$ cat src/rtl/lzd_pipe_if.sv
`default_nettype none
// ============================================================================
// Module   : lzd_pipe_if
// Brief    : Word-in / result-out handshake bundle for the lzd_pipe scanner.
// Revision : 1.0
// ============================================================================
interface lzd_pipe_if #(
  parameter int WIDTH = 16,
  parameter int TAG_W = 4
);
  localparam int CW = $clog2(WIDTH);

  logic             in_valid;
  logic             in_ready;
  logic [WIDTH-1:0] in_data;
  logic             in_mode;
  logic [TAG_W-1:0] in_tag;
  logic             out_valid;
  logic             out_ready;
  logic [CW-1:0]    out_count;
  logic             out_zero;
  logic [WIDTH-1:0] out_norm;
  logic [TAG_W-1:0] out_tag;

  modport master (
    output in_valid, in_data, in_mode, in_tag, out_ready,
    input  in_ready, out_valid, out_count, out_zero, out_norm, out_tag
  );

  modport slave (
    input  in_valid, in_data, in_mode, in_tag, out_ready,
    output in_ready, out_valid, out_count, out_zero, out_norm, out_tag
  );
endinterface
`default_nettype wire

$ cat src/rtl/lzd_pipe.sv
`default_nettype none
// ============================================================================
// Module   : lzd_pipe
// Brief    : Pipelined leading-zero/one detector with staged normalisation.
// Revision : 1.0
// ============================================================================
module lzd_pipe #(
  parameter int WIDTH = 16,
  parameter int TAG_W = 4
) (
  input  logic        clk,
  input  logic        rst,
  lzd_pipe_if.slave   bus
);
  localparam int CW = $clog2(WIDTH);
  localparam int NP = WIDTH / 2;   // detector cells at tree level 0
  localparam int NG = WIDTH - 1;   // tree nodes over all levels

  // Nodes of every level live in one flat array; level l starts here.
  function automatic int base(input int l);
    return WIDTH - (WIDTH >> l);
  endfunction

  logic [CW-1:0]    vld_q, vld_d;
  logic [TAG_W-1:0] tag_q  [CW];
  logic [TAG_W-1:0] tag_d  [CW];
  logic             z_q    [NG];
  logic             z_d    [NG];
  logic [CW-1:0]    cnt_q  [NG];
  logic [CW-1:0]    cnt_d  [NG];
  logic [WIDTH-1:0] norm_q [NG];
  logic [WIDTH-1:0] norm_d [NG];

  logic             en;
  logic [WIDTH-1:0] x;
  logic             p;
  logic             sel_lo;
  int               lo, hi, dst;

  assign en            = bus.out_ready | ~vld_q[CW-1];
  assign bus.in_ready  = en | rst;
  assign bus.out_valid = vld_q[CW-1];
  assign bus.out_count = cnt_q[NG-1];
  assign bus.out_zero  = z_q[NG-1];
  assign bus.out_norm  = norm_q[NG-1];
  assign bus.out_tag   = tag_q[CW-1];

  // Each node keeps a candidate result: in_data pre-shifted so its own group
  // top sits at the MSB, then shifted by its local count. Merging is a pure
  // select; choosing the low half applies the 2^l shift for count bit l.
  always_comb begin
    vld_d  = vld_q;
    tag_d  = tag_q;
    z_d    = z_q;
    cnt_d  = cnt_q;
    norm_d = norm_q;
    x      = bus.in_data ^ {WIDTH{bus.in_mode}};
    p      = 1'b0;
    sel_lo = 1'b0;
    lo     = 0;
    hi     = 0;
    dst    = 0;
    if (en) begin
      vld_d = {vld_q[CW-2:0], bus.in_valid};
      if (bus.in_valid) begin
        tag_d[0] = bus.in_tag;
        for (int i = 0; i < NP; i++) begin
          p         = ~x[2*i+1] & x[2*i];
          z_d[i]    = ~(x[2*i+1] | x[2*i]);
          cnt_d[i]  = {{(CW-1){1'b0}}, p};
          norm_d[i] = bus.in_data << (WIDTH - 2 - 2*i + int'(p));
        end
      end
      for (int l = 1; l < CW; l++) begin
        if (vld_q[l-1]) begin
          tag_d[l] = tag_q[l-1];
          for (int j = 0; j < (NP >> l); j++) begin
            lo          = base(l-1) + 2*j;
            hi          = lo + 1;
            dst         = base(l) + j;
            sel_lo      = z_q[hi] & ~z_q[lo];
            z_d[dst]    = z_q[hi] & z_q[lo];
            cnt_d[dst]  = sel_lo ? (cnt_q[lo] | (CW'(1) << l)) : cnt_q[hi];
            norm_d[dst] = sel_lo ? norm_q[lo] : norm_q[hi];
          end
        end
      end
    end
  end

  always_ff @(posedge clk) begin
    if (rst) begin
      vld_q <= '0;
      for (int k = 0; k < CW; k++) begin
        tag_q[k] <= '0;
      end
      for (int g = 0; g < NG; g++) begin
        z_q[g]    <= 1'b0;
        cnt_q[g]  <= '0;
        norm_q[g] <= '0;
      end
    end else begin
      vld_q  <= vld_d;
      tag_q  <= tag_d;
      z_q    <= z_d;
      cnt_q  <= cnt_d;
      norm_q <= norm_d;
    end
  end
endmodule
`default_nettype wire

$ cat src/flat_wrapper.sv
// flat-port wrapper written by rule: the top's interface ports become plain ports
module lzd_pipe_flat 
#(
  parameter int WIDTH = 16,
  parameter int TAG_W = 4
)
  (clk, rst, bus_in_valid, bus_in_data, bus_in_mode, bus_in_tag, bus_out_ready, bus_in_ready, bus_out_valid, bus_out_count, bus_out_zero, bus_out_norm, bus_out_tag);
  lzd_pipe_if #(.WIDTH(WIDTH), .TAG_W(TAG_W)) bus_i ();
  input  logic clk;
  input  logic rst;
  input wire logic [$bits(bus_i.in_valid)-1:0] bus_in_valid;
  input wire logic [$bits(bus_i.in_data)-1:0] bus_in_data;
  input wire logic [$bits(bus_i.in_mode)-1:0] bus_in_mode;
  input wire logic [$bits(bus_i.in_tag)-1:0] bus_in_tag;
  input wire logic [$bits(bus_i.out_ready)-1:0] bus_out_ready;
  output wire logic [$bits(bus_i.in_ready)-1:0] bus_in_ready;
  output wire logic [$bits(bus_i.out_valid)-1:0] bus_out_valid;
  output wire logic [$bits(bus_i.out_count)-1:0] bus_out_count;
  output wire logic [$bits(bus_i.out_zero)-1:0] bus_out_zero;
  output wire logic [$bits(bus_i.out_norm)-1:0] bus_out_norm;
  output wire logic [$bits(bus_i.out_tag)-1:0] bus_out_tag;
  assign bus_i.in_valid = bus_in_valid;
  assign bus_i.in_data = bus_in_data;
  assign bus_i.in_mode = bus_in_mode;
  assign bus_i.in_tag = bus_in_tag;
  assign bus_i.out_ready = bus_out_ready;
  assign bus_in_ready = bus_i.in_ready;
  assign bus_out_valid = bus_i.out_valid;
  assign bus_out_count = bus_i.out_count;
  assign bus_out_zero = bus_i.out_zero;
  assign bus_out_norm = bus_i.out_norm;
  assign bus_out_tag = bus_i.out_tag;
  lzd_pipe #(.WIDTH(WIDTH), .TAG_W(TAG_W)) u_core (.clk(clk), .rst(rst), .bus(bus_i));
endmodule
$ cat config.mk
export PLATFORM = asap7
export DESIGN_NAME = lzd_pipe_flat
export DESIGN_NICKNAME = d
export VERILOG_FILES = /design/src/rtl/lzd_pipe_if.sv /design/src/rtl/lzd_pipe.sv /design/src/flat_wrapper.sv
export SDC_FILE = /design/constraint.sdc
export NUM_CORES = 1
export LEC_CHECK = 0
export ABC_AREA = 0
export BUFFER_PORTS_ARGS = -buffer_cell BUFx2_ASAP7_75t_R
export CAP_MARGIN = 20
export CORE_MARGIN = 0.75
export CORE_UTILIZATION = 59
export CORNER = TC
export CTS_CLUSTER_DIAMETER = 40
export DETAILED_ROUTE_END_ITERATION = 7
export GPL_TIMING_DRIVEN = 0
export PLACE_DENSITY = 0.79
export SYNTH_ARGS = -nofsm -noshare
export SYNTH_HDL_FRONTEND = slang
export SYNTH_SLANG_ARGS = --single-unit
$ cat constraint.sdc
# times in ps, capacitances in fF
create_clock -name clk -period 470 [get_ports clk]
set_input_delay 70.5 -clock clk [delete_from_list [all_inputs] [get_ports clk]]
set_output_delay 70.5 -clock clk [all_outputs]
set_load 0.5 [all_outputs]
==> impl_metrics.tcl, run 1 <==
set metrics [dict create \
    vias_per_cell 7.940 \
    areaGrowthSynthToFinish_pct 9.631 \
    cts_buffer_depth 3 \
    grtUsageTotal 0.1245 \
    crit_path_start_kind "input pin" \
    die_y_um 17.50 \
    ys_ff_latch 213 \
    reg2reg_slack_ps 183 \
    clkTransAtPathRegs_ps 16 \
    holdPathEnd "u_core.z_q[13]$_SDFFE_PP0P_" \
    finClkSkew_ps 7.736 \
    antenna_left 0 \
    cpPeakStageDelay_ps 48 \
    crit_top_cell "BUFx2" \
    hold_viol_final 0 \
    vias 10500 \
    core-area_um2 254.6 \
    slowest_stage "BUFx2" \
    tns_ps 0 \
    r2r_cells 5 \
    drt_wl_total_um 3176 \
    nFillCells 1325 \
    min_from "bus_in_data[2]" \
    slew_violations 0 \
    syn_inst 1106 \
    wire_per_inst_um 2.401 \
    finalCritPeriodShare 0.6430 \
    ios 52 \
    mostFrequentLayoutCell "DFFHQNx1" \
    grt_pass1_vias 9185 \
    clock_sinks 213 \
    finalSetupViolCount 0 \
    final.min_clock_period_ps 302.2 \
    first_iter_violations 288 \
    max_freq_mhz 3309 \
    synth-seq-area-share 0.4111 \
    synth_nets 1131 \
    die-area_um2 306.3 \
    clk_root_buffer_cell "BUFx4" \
    yosys_warnings 1 \
    power_density_mw_per_mm2 7649 \
    grt_max_degree 14 \
    rsz0062_at_grt "no" \
    path_max_fanout 10 \
    route.detailed.drc 0 \
    reg2reg_from "u_core.vld_q[3]$_SDFFE_PP0P_" \
    first_pass_iters 4 \
    htreeDepth 1 \
    critPathArrivalTime_ps 232 \
    leakage_nw 142.8 \
    placed_cells 1272 \
    fin_cells 1323 \
    cts_tree "done" \
    syn_area_per_cell_um2 0.1366 \
    drive_above_1_share 0.3768 \
    cts_buffers 26 \
    outcome "completed" \
    holdPathStages 3 \
    gp_congestion 0.6154 \
    hpwl_um 2336 \
    cap_violations 0 \
    synth.distinct_cells 26 \
    die_w_um 17.50 \
    grt_pass1_wl_um 4857 \
    crit_chain "BUFx2 -> BUFx2 -> BUFx2 -> OR3x1 -> BUFx2" \
    irDropWorstVdd_v 0.004309 \
    diodes 0 \
    tightestPinTransition_ps 93.17 \
    final_nets 1211 \
    fp-row-count 59 \
    endpoint_kind "output port" \
    syn-cell-area_um2 151.1 \
    min-delay-path-class "input pin to flop" \
    reg2reg_to "u_core.norm_q[62]$_SDFFE_PP0P_" \
    clk_latency_ps 99 \
    floorplan.initialDensity 0.5933 \
    slew_headroom 0.7088 \
    required_ps 400 \
    grt_overflow_total 0 \
    postCtsSetupBuffers 0 \
    path_class "input pin to output port" \
    most-common-layout-cells "213 x DFFHQNx1, 153 x BUFx2, 130 x OA211x2" \
    portBuffers 48 \
]
## through the flow
step                      hold WS, ps  worst slack, ps  total power, mW  utilization  area, um2
final                           15.19            167.8            1.267       0.6505      165.6
after global routing            12.69            164.3            1.291       0.6505      165.6
after CTS                      0.6580            169.7            1.263       0.6493      165.3
after detailed placement        51.65            169.7           0.7948       0.6206      158.0
after global placement          51.11            170.3           0.7930       0.6206      158.0
after floorplan                 49.59            227.9           0.7628            -      151.1
## report_power, final
part	total, mW	switching (mW)	internal (mW)
clock network	0.487	0.196	0.290
registers	0.601	0.0223	0.579
logic	0.179	0.0950	0.0843
## cell families (layout without fill, tap and decap cells)
| kind of cell | Yosys count | after routing | synth area share |
|---|---|---|---|
| AOI/OAI and AO/OA | 417 | 417 | 0.3312 |
| and+or+nand+nor | 287 | 287 | 0.1671 |
| DFF | 213 | 213 | 0.4111 |
| buffers and inverters | 181 | 280 | 0.08357 |
| adders and majority gates | 8 | 8 | 0.006948 |
## synth_stat cells
master,instances,area share
AND2x2,42,0.024
AND3x1,46,0.027
AND4x1,1,0.00068
AO21x1,99,0.057
AO221x1,2,0.0019
AOI211x1,74,0.086
AOI21x1,88,0.068
BUFx12f,1,0.0017
BUFx2,96,0.046
BUFx3,13,0.0075
BUFx4,4,0.0027
BUFx4f,1,0.00077
BUFx6f,8,0.0077
DFFHQNx1,213,0.41
INVx1,58,0.017
MAJx2,8,0.0069
NAND2x1,68,0.039
NAND2x2,1,0.00097
NOR2x1,21,0.012
NOR2x2,1,0.00097
OA211x2,130,0.10
OA21x2,18,0.012
OAI22x1,6,0.0058
OR2x2,32,0.019
OR3x1,74,0.043
OR4x1,1,0.00068
## critical path: cells and delay by family
family	cells	cell delay, ps
buffers and inverters	4	120
AND/OR/NAND/NOR	1	35
## sequential cells by signal, indices dropped and copies added, names as in the netlist
name / cells
u_core.tag_q: 12
u_core.bus.out_norm: 16
u_core.bus.out_zero: 1
u_core.vld_q: 4
u_core.z_q: 14
u_core.bus.out_count: 4
u_core.bus.out_tag: 4
u_core.norm_q: 136
u_core.cnt_q: 22
## layer usage
layer,global-route usage,wire [um]
M7,0,0
M5,0.01961,58
M3,0.2598,1576
M2,0.3038,1206
M6,0,0
M4,0.02085,335
## layout make-up
| type | count | area, um2 | area share |
|---|---|---|---|
| Timing Repair Buffer | 52 | 3.791 | 0.02289 |
| Buffer | 123 | 10.09 | 0.06092 |
| Clock buffer | 47 | 7.319 | 0.04419 |
| Tap cell | 118 | 3.441 | 0.02077 |
| Sequential cell | 213 | 62.11 | 0.3750 |
| Multi-Input combinational cell | 712 | 76.34 | 0.4609 |
| Inverter | 58 | 2.537 | 0.01532 |
## worst max path at each step
stage	startpoint	to	slack, ps	depth (start not counted)
final	rst	bus_in_ready	168	5
after global routing	u_core.vld_q[3]$_SDFFE_PP0P_	bus_in_ready	164	2
after detailed placement	rst	bus_in_ready	170	5
after CTS	rst	bus_in_ready	170	5
after global placement	rst	bus_in_ready	170	5
after floorplan	u_core.vld_q[3]$_SDFFE_PP0P_	u_core.bus.out_norm[7]$_SDFFE_PP0P_	228	6
## repair_timing
item / CTS / global route
hold buffers: 0 / 4
resized for setup: 0 / 0
hold endpoints to repair: 0 / 4
Power figures use the tool's default switching activity.
==> run 2: changes to the inputs <==
ABC_AREA = 1   (was 0)
clock period = 290 ps   (was 470 ps; I/O delays follow)
==> run 2 against run 1 <==
Net effect:
- clock power grew 38%
- area after synthesis increased by 5.5%
- clock-buffer cell count fell by 9
- combinational power grew 100%
- final area rose by 5.5%
- wire length grew 3.8%
- hold slack worse by 14 ps
- critical endpoint is now u_core.norm_q[124]$_SDFFE_PP0P_
==> impl_metrics.tcl, run 2 <==
set metrics [dict create \
    syn-cell-area_um2 159.4 \
    vias_per_cell 7.275 \
    ios 52 \
    fp-row-count 60 \
    portBuffers 38 \
    most-common-layout-cells "213 x DFFHQNx1, 196 x OAI21x1, 178 x BUFx2" \
    die_y_um 17.94 \
    rsz0062_at_grt "yes" \
    tightestPinTransition_ps 104.6 \
    clkTransAtPathRegs_ps 15 \
    synth-seq-area-share 0.3897 \
    path_class "flop to flop" \
    areaGrowthSynthToFinish_pct 9.633 \
    floorplan.initialDensity 0.5993 \
    syn_area_per_cell_um2 0.1282 \
    ys_ff_latch 213 \
    final_nets 1374 \
    min-delay-path-class "input pin to flop" \
    first_iter_violations 142 \
    finalPower_mw 2.016 \
    vias 10770 \
    gp_congestion 0.5969 \
    first_pass_iters 4 \
    grt_pass1_vias 9447 \
    antenna_left 0 \
    die-area_um2 321.7 \
    grt_max_degree 13 \
    mostFrequentLayoutCell "DFFHQNx1" \
    synth_nets 1268 \
    path_max_fanout 10 \
    grtUsageTotal 0.1245 \
    slew_violations 0 \
    irDropWorstVdd_v 0.007852 \
    outcome "completed" \
    drive_above_1_share 0.2478 \
    route.detailed.drc 0 \
    synth_area_leaders "DFFHQNx1 39%, OAI21x1 14%, AOI21x1 8.9%" \
    finalCritPeriodShare 0.9882 \
    synth.distinct_cells 27 \
    finClkSkew_ps 8.219 \
    die_w_um 17.94 \
    yosys_warnings 1 \
    yosys-top-cells-count "213 x DFFHQNx1, 196 x OAI21x1, 146 x INVx1" \
    final.min_clock_period_ps 286.6 \
    tns_ps 0 \
    hpwl_um 2547 \
    leakage_nw 146.4 \
    grt_overflow_total 0 \
    critPathArrivalTime_ps 370 \
    htreeDepth 1 \
    core-area_um2 265.9 \
    cts_tree "done" \
    post-synth-top-count-cell "DFFHQNx1" \
    yosysTopAreaCellShare 0.3897 \
    drt_wl_total_um 3297 \
    finalSetupViolCount 0 \
    synth_ff_type "DFFHQNx1" \
    syn_inst 1243 \
    clock_sinks 213 \
    cts_buffer_depth 3 \
    max_freq_mhz 3489 \
    regMostFlops "u_core.norm_q" \
    wire_per_inst_um 2.228 \
    cts_buffers 26 \
    cap_violations 0 \
    grt_pass1_wl_um 5090 \
    yosysTopAreaCell "DFFHQNx1" \
    power_density_mw_per_mm2 11540 \
    reg2reg_slack_ps 3 \
    hold_viol_final 0 \
    crit_path_start_kind "flop" \
    largest_reg_flops 136 \
    endpoint_kind "flop" \
    clk_root_buffer_cell "BUFx4" \
    required_ps 373 \
    clk_latency_ps 99 \
    slew_headroom 0.6730 \
    diodes 0 \
    async_flop_share 0 \
]
==> run 2: cell count changes after synthesis, moves of 33 or more <==
| cell | before | now |
|---|---|---|
| OAI21x1 | 0 | 196 |
| OA211x2 | 130 | 0 |
| INVx1 | 58 | 146 |
| AOI211x1 | 74 | 3 |
| NOR2x1 | 21 | 70 |
| AND2x2 | 42 | 5 |
| OR3x1 | 74 | 37 |
| AOI21x1 | 88 | 121 |
==> run 2: final cells by class <==
type                            instances  area (um2)
Fill cell                            1437       91.21
Multi-Input combinational cell        759       80.99
Sequential cell                       213       62.11
Buffer                                121       9.710
Inverter                              150       6.634
Clock buffer                           38       5.745
Timing Repair Buffer                   78       5.715
Tap cell                              120       3.499
Clock inverter                          1      0.3208
==> run 2: through the flow <==
step | instances | utilization | area [um2] | setup slack, ps | hold WS, ps
5_1_grt | 1480 | 0.6570 | 174.7 | -4.232 | -0.2985
6_report | 1480 | 0.6570 | 174.7 | 3.409 | 1.649
4_1_cts | 1479 | 0.6565 | 174.6 | 8.019 | 0.2474
2_1_floorplan | 1243 | - | 159.4 | 56.03 | 49.03
3_3_place_gp | 1401 | 0.6229 | 165.6 | 23.36 | 51.71
3_5_place_dp | 1401 | 0.6229 | 165.6 | 22.43 | 52.21
==> run 2: power breakdown <==
group | switching [mW] | internal (mW) | leakage, nW
clock network | 0.304 | 0.367 | 7.70
logic | 0.221 | 0.138 | 91.0
registers | 0.0397 | 0.947 | 47.7
==> run 2: final timing paths <==
path	to	depth (start not counted)	start
worst min register to register	u_core.tag_q[4]$_SDFFE_PP0P_	1	u_core.tag_q[4]$_SDFFE_PP0P_
worst min-delay path	u_core.norm_q[204]$_SDFFE_PP0P_	4	bus_in_data[1]
worst max register to register	u_core.norm_q[124]$_SDFFE_PP0P_	7	u_core.vld_q[3]$_SDFFE_PP0P_
worst max-delay path	u_core.norm_q[124]$_SDFFE_PP0P_	7	u_core.vld_q[3]$_SDFFE_PP0P_
==> run 2: metal layers <==
metal	up-vias	global-route usage	wire length (um)
M7	-	0	0
M6	0	0	0
M5	0	0.01512	54
M4	59	0.02312	294
M3	559	0.2586	1642
M2	5877	0.3075	1305
M1	4272	-	-
==> run 2: logic make-up after synthesis <==
kind of cell | share of synthesized area
AOI/OAI and AO/OA | 0.3311
buffers and inverters | 0.1025
and+or+nand+nor | 0.1416
DFF | 0.3897
xor gates and xnor gates | 0.03019
adders and majority gates | 0.004940
==> run 2: critical path: stages, from the launching register on <==
cell	delay (ps)
DFFHQNx1	63
BUFx3	29
OAI21x1	30
INVx2	35
BUFx2	45
OR3x1	38
OAI21x1	10
BUFx2	19
==> run 2: timing repair <==
| item | in CTS | in global routing |
|---|---|---|
| setup buffers | 2 | 0 |
| hold buffers | 37 | 1 |
| pin swaps | 1 | 0 |
| resized for setup | 1 | 1 |
| gates cloned | 0 | 0 |
| endpoints found under the hold margin | 36 | 1 |
| endpoints found under the setup margin | 1 | 4 |
==> run 3: changes to the inputs <==
clock period = 330 ps   (was 290 ps; I/O delays follow)
==> run 3 against run 2 <==
Net effect:
- utilization down 0.33 points
- cell count shrank 0.74%
- combinational power shrank 13%
- critical path depth fell by 3
- clock skew decreased by 0.70 ps
- sequential share of layout area is 0.18 points higher
- clock-buffer cell count did not move
- critical endpoint is now bus_in_ready
==> impl_metrics.tcl, run 3 (synthesis results as in run 2) <==
set metrics [dict create \
    outcome "completed" \
    die_w_um 17.94 \
    crit_chain "NOR2x2 -> AND2x2 -> INVx1 -> BUFx2" \
    crit_path_start_kind "flop" \
    die-area_um2 321.7 \
    fp-row-count 60 \
    path_class "flop to output port" \
    slew_violations 0 \
    power.switching_mw 0.4939 \
    regMostFlops "u_core.norm_q" \
    mostFrequentLayoutCell "DFFHQNx1" \
    final.min_clock_period_ps 318.4 \
    intPower_mw 1.274 \
    clk_latency_ps 98 \
    wire_per_inst_um 2.236 \
    p_seq_frac 0.490 \
    final_nets 1363 \
    critPathBufInv 2 \
    hold_viol_final 0 \
    areaGrowthSynthToFinish_pct 9.084 \
    finalSetupViolCount 0 \
    die_y_um 17.94 \
    hpwl_um 2547 \
    max_freq_mhz 3141 \
    ios 52 \
    required_ps 281 \
    power.share.clock 0.333 \
    htreeDepth 1 \
    vias_per_cell 7.276 \
    min-delay-path-class "input pin to flop" \
    drt_wl_total_um 3285 \
    gp_congestion 0.5969 \
    irDropWorstVdd_v 0.006888 \
    most-common-layout-cells "213 x DFFHQNx1, 196 x OAI21x1, 167 x BUFx2" \
    cap_violations 0 \
    slew_headroom 0.6734 \
    cts_buffers 26 \
    endpoint_kind "output port" \
    path_max_fanout 5 \
    portBuffers 38 \
    cts_buffer_depth 3 \
    grtUsageTotal 0.1238 \
    diodes 0 \
    drive_above_1_share 0.2409 \
    clock_sinks 213 \
    clk_root_buffer_cell "BUFx4" \
    critPathArrivalTime_ps 269 \
    cts_tree "done" \
    first_pass_iters 4 \
    final_area_um2 173.9 \
    grt_pass1_vias 9391 \
    swShare 0.2793 \
    core-area_um2 265.9 \
    slowest_stage "DFFHQNx1" \
    largest_reg_flops 136 \
    power_density_mw_per_mm2 10170 \
    finClkSkew_ps 7.517 \
    route.detailed.drc 0 \
    floorplan.initialDensity 0.5993 \
    grt_pass1_wl_um 5064 \
    vias 10690 \
    cpPeakStageDelay_ps 65 \
    leakage_nw 145.4 \
    grt_max_degree 13 \
    clkTransAtPathRegs_ps 16 \
    p_comb_frac 0.177 \
    finalCritPeriodShare 0.9647 \
    tightestPinTransition_ps 104.5 \
    first_iter_violations 163 \
    critPathTopFamily "flip-flops" \
    rsz0062_at_grt "no" \
    antenna_left 0 \
    placedInstanceArea_um2 165.6 \
    tns_ps 0 \
    grt_overflow_total 0 \
]
-- run 3: through the flow --
step / util / setup WS [ps] / power, mW / cells / hold WS [ps]
after floorplan: - / 96.03 / 1.148 / 1243 / 49.03
after global placement: 0.6229 / 63.36 / 1.192 / 1401 / 51.71
after detailed placement: 0.6229 / 62.43 / 1.196 / 1401 / 52.21
after CTS: 0.6531 / 3.098 / 1.768 / 1467 / 3.129
after global routing: 0.6537 / 1.093 / 1.811 / 1469 / 0.8159
final: 0.6537 / 11.65 / 1.768 / 1469 / 3.993
-- run 3: routing by layer --
metal | up-vias | wire (um) | global-route usage
M7 | - | 0 | 0
M6 | 0 | 0 | 0
M5 | 0 | 51 | 0.01512
M4 | 56 | 291 | 0.02348
M3 | 557 | 1636 | 0.2565
M2 | 5825 | 1306 | 0.3059
M1 | 4250 | - | -
-- run 3: timing repair --
action / CTS / global route
gates resized for setup: 0 / 0
hold endpoints to repair: 33 / 0
endpoints found under the setup margin: 0 / 1
setup buffers: 0 / 2
hold buffers: 27 / 0
-- run 3: cell type report --
cell class	instances	area (um2)
well taps	120	3.499
fillers	1441	92.09
repair buffers	67	4.913
plain buffers	121	9.710
clock inverters	1	0.3208
multi-input cells	759	80.93
clock buffers	38	5.745
inverters	150	6.619
flip-flops and latches	213	62.11
-- run 3: tightest hold or removal path: stages --
cell and delay [ps]:
BUFx2 15, BUFx2 27, NOR2x1 15, OAI21x1 9
-- run 3: worst paths after layout --
kind / startpoint / to / slack [ps] / cells after the start
worst max-delay path: u_core.vld_q[3]$_SDFFE_PP0P_ / bus_in_ready / 12 / 4
worst min-delay path: bus_in_data[3] / u_core.norm_q[169]$_SDFFE_PP0P_ / 4 / 4
worst max register to register: u_core.vld_q[3]$_SDFFE_PP0P_ / u_core.norm_q[126]$_SDFFE_PP0P_ / 31 / 7
worst min register to register: u_core.tag_q[4]$_SDFFE_PP0P_ / u_core.tag_q[4]$_SDFFE_PP0P_ / 52 / 1
-- run 3: power groups by stage --
stage,Clock [mW],Combinational (mW),Sequential [mW]
finish,0.588,0.313,0.867
global route,0.615,0.327,0.868
floorplan,0,0.265,0.883
CTS,0.590,0.312,0.867
detailed placement,0,0.305,0.890
global placement,0,0.303,0.889
